## src/rtl/score_hex_pkg.sv

```systemverilog
// Shared types and the active-low 7-segment table for the score display.
package score_hex_pkg;

  // Winner-digit display state.
  typedef enum logic [1:0] {
    StIdle,
    StBlinkOn,
    StBlinkOff,
    StHold
  } state_e;

  localparam logic [6:0] SEG_BLANK = 7'b1111111;

  // Active-low segments, bit 6 = g. Entry n shows digit n.
  localparam logic [9:0][6:0] SEG_TABLE = {
    7'b0010000,  // 9
    7'b0000000,  // 8
    7'b1111000,  // 7
    7'b0000010,  // 6
    7'b0010010,  // 5
    7'b0011001,  // 4
    7'b0110000,  // 3
    7'b0100100,  // 2
    7'b1111001,  // 1
    7'b1000000   // 0
  };

endpackage

```

## src/rtl/hex_digit_decode.sv

```systemverilog
// Combinational 4-bit to active-low 7-segment decode; 10..15 show blank.
module hex_digit_decode
  import score_hex_pkg::*;
(
  input  logic [3:0] value_i,
  output logic [6:0] seg_o
);

  // Table lookup with blank as the default for non-decimal values.
  always_comb begin
    seg_o = SEG_BLANK;
    for (int i = 0; i < 10; i++) begin
      if (value_i == 4'(i)) seg_o = SEG_TABLE[i];
    end
  end

endmodule

```

## src/rtl/score_hex_display.sv

```systemverilog
// Per-player round score tracker with 7-segment outputs and a blinking
// last-winner digit. All outputs are decoded from registers only.
module score_hex_display
  import score_hex_pkg::*;
#(
  parameter int unsigned NUM_PLAYERS = 2,
  parameter int unsigned SCORE_MAX   = 7,
  parameter int unsigned BLINK_HALF  = 25,
  parameter int unsigned BLINK_COUNT = 3
) (
  input  logic                        clk,
  input  logic                        reset,
  input  logic [NUM_PLAYERS-1:0]      win,
  input  logic                        clear_scores,
  output logic [NUM_PLAYERS-1:0][6:0] hex_score,
  output logic [6:0]                  hex_winner,
  output logic                        game_over
);

  localparam int unsigned PhaseW  = $clog2(BLINK_HALF + 1);
  localparam int unsigned PeriodW = $clog2(BLINK_COUNT + 1);

  logic [NUM_PLAYERS-1:0]      win_prev_q;
  logic [NUM_PLAYERS-1:0]      rise;
  logic [NUM_PLAYERS-1:0]      grant;
  logic [NUM_PLAYERS-1:0][3:0] score_q, score_d;
  logic                        game_over_q, game_over_d;
  logic [3:0]                  win_num_q, win_num_d;
  state_e                      state_q, state_d;
  logic [PhaseW-1:0]           phase_q, phase_d;
  logic [PeriodW-1:0]          period_q, period_d;
  logic [PeriodW-1:0]          period_inc;
  logic                        phase_end;
  logic [6:0]                  winner_seg;

  assign rise       = win & ~win_prev_q;
  // Isolate the lowest set rise bit: lower player index wins ties.
  assign grant      = rise & (~rise + NUM_PLAYERS'(1));
  assign phase_end  = (phase_q == PhaseW'(BLINK_HALF - 1));
  assign period_inc = period_q + PeriodW'(1);

  // Next-state: blink sequencing, then clear / accepted win override it.
  always_comb begin
    score_d     = score_q;
    game_over_d = game_over_q;
    win_num_d   = win_num_q;
    state_d     = state_q;
    phase_d     = phase_q;
    period_d    = period_q;

    unique case (state_q)
      StBlinkOn: begin
        if (phase_end) begin
          state_d = StBlinkOff;
          phase_d = '0;
        end else begin
          phase_d = phase_q + PhaseW'(1);
        end
      end
      StBlinkOff: begin
        if (phase_end) begin
          phase_d  = '0;
          period_d = period_inc;
          state_d  = (period_inc == PeriodW'(BLINK_COUNT)) ? StHold : StBlinkOn;
        end else begin
          phase_d = phase_q + PhaseW'(1);
        end
      end
      StIdle, StHold: ;
      default: ;
    endcase

    if (clear_scores) begin
      score_d     = '0;
      game_over_d = 1'b0;
      win_num_d   = '0;
      state_d     = StIdle;
      phase_d     = '0;
      period_d    = '0;
    end else if (!game_over_q && (|rise)) begin
      for (int i = 0; i < int'(NUM_PLAYERS); i++) begin
        if (grant[i]) begin
          if (score_q[i] < 4'(SCORE_MAX)) score_d[i] = score_q[i] + 4'd1;
          if (score_q[i] + 4'd1 == 4'(SCORE_MAX)) game_over_d = 1'b1;
          win_num_d = 4'(i + 1);
        end
      end
      state_d  = StBlinkOn;
      phase_d  = '0;
      period_d = '0;
    end
  end

  // State registers with asynchronous clear.
  always_ff @(posedge clk or posedge reset) begin
    if (reset) begin
      win_prev_q  <= '0;
      score_q     <= '0;
      game_over_q <= 1'b0;
      win_num_q   <= '0;
      state_q     <= StIdle;
      phase_q     <= '0;
      period_q    <= '0;
    end else begin
      win_prev_q  <= win;
      score_q     <= score_d;
      game_over_q <= game_over_d;
      win_num_q   <= win_num_d;
      state_q     <= state_d;
      phase_q     <= phase_d;
      period_q    <= period_d;
    end
  end

  for (genvar g = 0; g < NUM_PLAYERS; g++) begin : g_score_dec
    hex_digit_decode u_score_dec (
      .value_i (score_q[g]),
      .seg_o   (hex_score[g])
    );
  end

  hex_digit_decode u_winner_dec (
    .value_i (win_num_q),
    .seg_o   (winner_seg)
  );

  // Winner digit visible only in the ON half of a blink and while holding.
  always_comb begin
    hex_winner = SEG_BLANK;
    if (state_q == StBlinkOn || state_q == StHold) hex_winner = winner_seg;
  end

  assign game_over = game_over_q;

endmodule
```

## config.mk

```make
export PLATFORM = asap7
export DESIGN_NAME = score_hex_display
export DESIGN_NICKNAME = d
export VERILOG_FILES = /design/src/rtl/score_hex_pkg.sv /design/src/rtl/hex_digit_decode.sv /design/src/rtl/score_hex_display.sv
export SDC_FILE = /design/constraint.sdc
export NUM_CORES = 1
export LEC_CHECK = 0
export BUFFER_PORTS_ARGS = -buffer_cell BUFx2_ASAP7_75t_R
export CORE_MARGIN = 3
export CORE_UTILIZATION = 61
export CORNER = BC
export CTS_CLUSTER_DIAMETER = 30
export DETAILED_ROUTE_END_ITERATION = 8
export GPL_ROUTABILITY_DRIVEN = 0
export PLACE_DENSITY = 0.86
export REMOVE_ABC_BUFFERS = 1
export SETUP_SLACK_MARGIN = 30.0
export SLEW_MARGIN = 10
export SYNTH_ARGS = -nofsm -noshare
export SYNTH_HDL_FRONTEND = slang
export SYNTH_SLANG_ARGS = --single-unit
```

## constraint.sdc

```tcl
# times in ps, capacitances in fF
create_clock -name clk -period 330 [get_ports clk]
set_input_delay 33 -clock clk [delete_from_list [all_inputs] [get_ports clk]]
set_output_delay 33 -clock clk [all_outputs]
set_load 1 [all_outputs]
```

==> results of run 1 <==
==> stage by stage <==
step           util, %  area [um2]  power [uW]
2_1_floorplan        -        22.4         105
3_3_place_gp      74.4        25.5         119
3_5_place_dp      74.4        25.5         119
4_1_cts           75.6        25.9         165
5_1_grt           75.6        25.9         171
6_report          75.6        25.9         165
==> routing by layer <==
metal / up-vias / GRT usage [%]
M3: 82 / 9.19
M2: 880 / 6.14
M7: - / 0
M5: 0 / 1.01
M4: 26 / 1.80
M1: 652 / -
M6: 0 / 0
==> sequential cells by signal, summed over array words and instances (netlist names) <==
register    cells
state_q         2
game_over       1
win_num_q       2
score_q         8
win_prev_q      2
phase_q         5
period_q        2
==> kinds of logic (layout without fill, tap and decap cells) <==
logic type                after synthesis  after routing
DFF                                    22             22
AOI/OAI and AO/OA                      50             50
and+or+nand+nor                        62             62
buffers and inverters                  38             58
xor gates and xnor gates                5              5
other                                   1             22
==> worst max path at each step <==
stage          cells after the start            to  slack (ps)        from
2_1_floorplan                      4    phase_q[4]         148  state_q[0]
3_3_place_gp                       4    phase_q[4]         146  state_q[0]
3_5_place_dp                       4    phase_q[4]         143  state_q[0]
4_1_cts                            5  hex_score[3]         103  score_q[2]
6_report                           4  hex_score[6]         103  score_q[3]
5_1_grt                            5  hex_score[3]          96  score_q[2]
==> placed cells by master (no fill, tap or decap) <==
| master | count |
|---|---|
| NOR2x1 | 11 |
| OAI21x1 | 4 |
| AOI21x1 | 1 |
| AND4x1 | 3 |
| OA211x2 | 4 |
| OR4x1 | 3 |
| OR3x1 | 8 |
| AO21x1 | 19 |
| XOR2x2 | 1 |
| AO22x1 | 1 |
| BUFx2 | 31 |
| AND3x2 | 5 |
| OR2x2 | 1 |
| TIEHIx1 | 22 |
| AND2x2 | 9 |
| AND3x1 | 6 |
| OR2x4 | 1 |
| OA21x2 | 16 |
| DFFASRHQNx1 | 22 |
| INVx3 | 1 |
| AOI211x1 | 2 |
| INVx1 | 25 |
| AO221x1 | 2 |
| NAND3x1 | 2 |
| OR4x2 | 1 |
| OAI22x1 | 1 |
| INVx4 | 1 |
| XOR2x1 | 1 |
| OR5x1 | 1 |
| NAND2x1 | 11 |
| XNOR2x2 | 3 |
==> power by group <==
part | internal (uW) | switching [uW]
Combinational | 24.6 | 22.4
Sequential | 63.1 | 7.37
Clock | 14.2 | 32.9
Total | 102 | 62.6
==> area by class of cell <==
cell class	count	area share (%)
flip-flops and latches	22	32.2
clock inverters	1	0.281
inverters	26	4.55
repair buffers	28	7.87
multi-input cells	117	45.9
clock buffers	3	0.843
tie cells	22	3.71
well taps	42	4.72
==> repair_timing <==
action | 4_1_cts | 5_1_grt
hold endpoints to repair | 2 | 0
hold buffers | 2 | 0
gates resized for setup | 0 | 0
setup buffers | 0 | 0
==> results.md, run 1 <==
- Gr ovfl total: 0
- Core Footprint: 34.3 um2
- Avg Cell Area, Syn: 0.127 um2
- Tmin final: 227 ps
- Syn Inst Count: 178
- Pin count of the biggest net entering global routing: 23
- Crit path cell chain: INVx1 > AO21x1 > AO221x1 > BUFx2
- Vias: 1640
- DR WL/cell: 1.74 um
- Post-route antenna net violation count: 0
- Chip width: 12.1 um
- Area of the multi-input gates: 11.9 um2
- Synth Warn #: 1
- Most numerous cell in the Yosys netlist: INVx1
- Sink Count: 22
- Crit path buffers/inverters: 2
- Nets@finish: 225
- Flop2flop setup slack: 137 ps
- Adder-cell share of the synthesized area: 0%
- Share of cells above drive strength 1: 33.8%
- Layout Skew: 3.27 ps
- Hold_ws: 6.34 ps
- Largest family of logic cells by synthesized area: simple AND/OR/NAND/NOR gates
- Max Clock Freq: 4400 MHz
- Crit path largest cell delay: 74 ps
- Slew Viols, Final: 0
- Drc violations: 0
- DR WL M4: 42 um
- First-pass DRT Iterations: 2
- Crit path kind: flop to output port
- Post-synth top flop: DFFASRHQNx1
- Placed insts: 255
- Num CTS Buffers: 3
- 1st-iter DRT viols: 42
- Worst EP required: 297 ps
- Simple-gate portion of the synthesized area: 25.8%
- Sequential cell area fraction in the yosys report: 37.0%
- DR top layer: M5
- Worst vdd ir: 2300 uV
- Post-Synthesis Cell Area: 22.5 um2
- Fin. Hold Viols: 0
- Worst slew pin tran: 136 ps
- First-pass GRT wire length: 725 um
- Max cap viols: 0
- Antenna cell count: 0
- Clk slew on worst S/H paths: 30 ps
- Pre-CTS setup slack: 143 ps
- Area grow syn2layout: 15.1%
- I/O Buffers: 26
- Crit Reg-Reg Endpoint: phase_q[4]
- Register Area: 8.34 um2
- CTS tree: built
- Arrival time worst endpoint: 194 ps
- Post-synthesis compound-gate area fraction: 23.4%
- HP Start: clear_scores
- DIE AREA: 146 um2
- Die height: 12.1 um
- Setup TNS: 0 ps
- Critical path's slowest cell: DFFASRHQNx1
- CTS Root Cell: BUFx2
- Worst reg2reg path depth: 4
- DRT Wirelength: 453 um
- PnR worst setup slack: 103 ps
- CP Launch Type: flop
- Synth top area share: 37.0%
- RSZ-0062 raised after global routing: no
- Leakage: 0.0137 uW
- Hold EP: score_q[7]
- Async set-or-reset flop fraction in the synthesized netlist: 100%
- Pwr/cell area: 6340 nW/um2
- Clk Latency, worst-skew pair: 36 ps
- CTS Buffer Depth: 2
- # fillers: 176
- CTS H-Tree Depth: 1
- Final period util: 68.9%
- Most frequent cells after synthesis: 25 x INVx1, 22 x DFFASRHQNx1, 19 x AO21x1
- Row Count: 21
- Via density per instance: 6.28
- FF-to-FF Start: state_q[0]
- Synth unique cells: 32
- Hold Path Class: input pin to flop
- Non-Filler Instances: 261
- M3 wire len: 264 um
- DP HPWL: 374 um
- Status: finished clean
- Max FO, Critical Path: 12
- Rel. slew slack: 57.5%
- Setup crit end kind: output port
- Yosys top cell by area: DFFASRHQNx1
- DRT M2 WL: 131 um
- I/O pin count: 27
- Xor-xnor portion of the synthesized cell area: 3.62%
- Vias in the first global route: 1548
- # setup viols final: 0
- Crit path max-delay family: flip-flops
- Hold path depth: 2
- GRT Total Usage: 3.78%
- Seq cells post-synth: 22
- Synth area leaders: DFFASRHQNx1 37%, AO21x1 7.4%, OA21x2 7.2%
- Initial core utilization: 65.7%
No activity file was read; power rests on OpenSTA's default activity.
==> run 2: changes to the inputs <==
Settings changed: ABC_AREA set to 1, CORE_UTILIZATION 61 to 52, PLACE_DENSITY 0.86 to 0.78.
Clock period 330 ps to 190 ps, I/O delays scaled along.
==> results.md, run 2 <==
- Core Footprint: 43.4 um2 (was 34.3 um2)
- Post-Synthesis Cell Area: 23.8 um2 (was 22.5 um2)
- # setup viols final: 5 (was 0)
- Most common cell after layout, fill and taps aside: BUFx3 (was BUFx2)
- First-pass GRT wire length: 785 um (was 725 um)
- Violated checks: setup timing
- CTS tree: built (unchanged)
- Nets@finish: 290 (was 225)
- Rel. slew slack: 56.7% (was 57.5%)
- I/O Buffers: 26 (unchanged)
- Dpl cell area: 27.6 um2 (was 25.5 um2)
- 1st-iter DRT viols: 41 (was 42)
- Max cap viols: 0 (unchanged)
- Sequential cell area fraction in the yosys report: 35.1% (was 37.0%)
- Clk Latency, worst-skew pair: 35 ps (was 36 ps)
- Initial core utilization: 54.7% (was 65.7%)
- Hold EP: game_over (was score_q[7])
- DP HPWL: 369 um (was 374 um)
- Drc violations: 0 (unchanged)
- Async set-or-reset flop fraction in the synthesized netlist: 100% (unchanged)
- M3 wire len: 293 um (was 264 um)
- Post-route antenna net violation count: 0 (unchanged)
- Via density per instance: 5.75 (was 6.28)
- DIE AREA: 163 um2 (was 146 um2)
- Pwr Total: 401 uW (was 165 uW)
- Clk slew on worst S/H paths: 27 ps (was 30 ps)
- Hold Path Class: input pin to flop (unchanged)
- Most frequent cells after synthesis: 24 x INVx1, 22 x DFFASRHQNx1, 20 x NAND2x1, 20 x NOR2x1, 15 x OAI21x1 (was 25 x INVx1, 22 x DFFASRHQNx1, 19 x AO21x1)
- Row Count: 24 (was 21)
- Status: finished, violations left (was finished clean)
- FF-to-FF Start: score_q[1] (was state_q[0])
- Crit Reg-Reg Endpoint: score_q[0] (was phase_q[4])
- CTS H-Tree Depth: 1 (unchanged)
- Largest register FFs: 8 (unchanged)
- GRT Total Usage: 3.66% (was 3.78%)
- Synth unique cells: 32 (unchanged)
- Pwr/cell area: 11600 nW/um2 (was 6340 nW/um2)
- CTS Buffer Depth: 2 (unchanged)
- Leakage: 0.0230 uW (was 0.0137 uW)
- Hold path depth: 2 (unchanged)
- Synth top area share: 35.1% (was 37.0%)
- Top reg by flops: score_q (unchanged)
- Syn Inst Count: 182 (was 178)
- I/O pin count: 27 (unchanged)
- Pin count of the biggest net entering global routing: 23 (unchanged)
- Seq cells post-synth: 22 (unchanged)
- First-pass DRT Iterations: 2 (unchanged)
- HP Start: clear_scores (unchanged)
- Vias: 1903 (was 1640)
- Pre-CTS setup slack: 25.5 ps (was 143 ps)
- Share of cells above drive strength 1: 49.8% (was 33.8%)
- Most numerous cell in the Yosys netlist: INVx1 (unchanged)
- Max FO, Critical Path: 6 (was 12)
- Final instance area: 34.5 um2 (was 25.9 um2)
- # fillers: 204 (was 176)
- Die height: 12.8 um (was 12.1 um)
- Avg Cell Area, Syn: 0.131 um2 (was 0.127 um2)
- CP Launch Type: flop (unchanged)
- Slew Viols, Final: 0 (unchanged)
- Max Clock Freq: 5120 MHz
- Gr ovfl total: 0 (unchanged)
- Setup crit end kind: output port (unchanged)
- Synth Warn #: 1 (unchanged)
- RSZ-0062 raised after global routing: yes (was no)
- Worst slew pin tran: 138 ps (was 136 ps)
- Vias in the first global route: 1680 (was 1548)
- Fin. Hold Viols: 0 (unchanged)
- Num CTS Buffers: 3 (unchanged)
- Antenna cell count: 0 (unchanged)
- DR WL/cell: 1.71 um (was 1.74 um)
- DRT Wirelength: 566 um (was 453 um)
- Chip width: 12.8 um (was 12.1 um)
- Yosys top cell by area: DFFASRHQNx1 (unchanged)
- Layout Skew: 2.73 ps (was 3.27 ps)
- PnR worst setup slack: -5.38 ps (was 103 ps)
- Arrival time worst endpoint: 176 ps (was 194 ps)
- Post-synth top flop: DFFASRHQNx1 (unchanged)
- Commonest non-fill, non-tap cells in the layout: 58 x BUFx3, 22 x DFFASRHQNx1, 22 x TIEHIx1 (was 31 x BUFx2, 25 x INVx1, 22 x DFFASRHQNx1, 22 x TIEHIx1, 19 x AO21x1)
- Sink Count: 22 (unchanged)
- Synth area leaders: DFFASRHQNx1 35%, NAND2x1 7.4%, NOR2x1 7.4% (was DFFASRHQNx1 37%, AO21x1 7.4%, OA21x2 7.2%)
- Worst vdd ir: 4070 uV (was 2300 uV)
- CTS Root Cell: BUFx2 (unchanged)
- DRT M2 WL: 205 um (was 131 um)
- Crit path kind: flop to output port (unchanged)
- Flop2flop setup slack: 8 ps (was 137 ps)
- DR WL M4: 53 um (was 42 um)
- Final period util: 103%
- Worst reg2reg path depth: 9 (was 4)
- Biggest regs: score_q: 8 flops, phase_q: 5 flops (unchanged)
- Tmin final: 195 ps
- Setup TNS: -15.8 ps (was 0 ps)
- Worst EP required: 171 ps (was 297 ps)
- Area grow syn2layout: 45.4% (was 15.1%)
run 2: changes by cell type after synthesis, sizes merged, moves of 5 or more:
cell,previous run,this run
AND3,11,2
AO21,19,13
AOI21,1,9
BUF,12,5
NAND2,11,23
NOR2,11,24
OA21,16,2
OAI21,4,15
OR3,8,0
XOR2,2,7
run 2: metrics by stage:
step	hold WS, ps	util (%)	cells
after floorplan	9.03	-	198
after global placement	24.4	63.5	273
after detailed placement	25.0	63.5	273
after CTS	2.08	71.9	305
after global routing	6.19	79.6	331
final	6.11	79.6	331
run 2: kinds of logic (layout without fill, tap and decap cells):
kind of cell	count (synthesis)	count (layout)	synth area share (%)
buffers and inverters	34	113	7.92
and+or+nand+nor	72	73	30.6
other	1	22	0.184
AOI/OAI and AO/OA	45	45	20.8
xor gates and xnor gates	8	8	5.40
DFF	22	22	35.1
run 2: how the worst max path moves through the flow:
stage | start | end | slack (ps) | depth (start not counted)
after detailed placement | score_q[1] | hex_score[0] | 25 | 5
after global placement | score_q[1] | hex_score[0] | 27 | 5
after CTS | score_q[0] | hex_score[0] | -4 | 6
after global routing | score_q[0] | hex_score[3] | -12 | 6
after floorplan | score_q[1] | score_q[1] | 33 | 6
final | score_q[0] | hex_score[0] | -5 | 6
run 2: power breakdown:
group,internal [uW],switching (uW),total [uW]
Sequential,120,7.97,128
Combinational,101,98.8,200
Clock,21.7,51.9,73.7
run 2: routing by layer:
metal | up-vias | share of wire (%) | GRT usage (%)
M5 | 0 | 2.1 | 0.786
M1 | 757 | - | -
M6 | 0 | 0 | 0
M3 | 104 | 52 | 7.40
M7 | - | 0 | 0
M2 | 1027 | 36 | 8.30
M4 | 15 | 9.4 | 1.16
run 2: final cells by class:
cell class              count  area [um2]  area share, %
flip-flops and latches     22        8.34           24.1
multi-input cells         126        14.6           42.2
tie cells                  22       0.962           2.79
repair buffers             81        7.48           21.7
well taps                  48        1.40           4.05
inverters                  29        1.57           4.56
clock buffers               3       0.219          0.633
run 2: repair_timing:
item	CTS	global route
hold buffers	4	0
resized for setup	32	16
endpoints found under the hold margin	2	0
pin swaps	15	29
endpoints found under the setup margin	27	28
cloned	0	1
setup buffers	25	25
run 2: worst max-delay path: stages, from the launching register on:
cell         delay (ps)
DFFASRHQNx1          46
BUFx6f               17
XNOR2x2              24
NOR2x1                8
AO21x2               21
OAI22x1              10
BUFx3                14
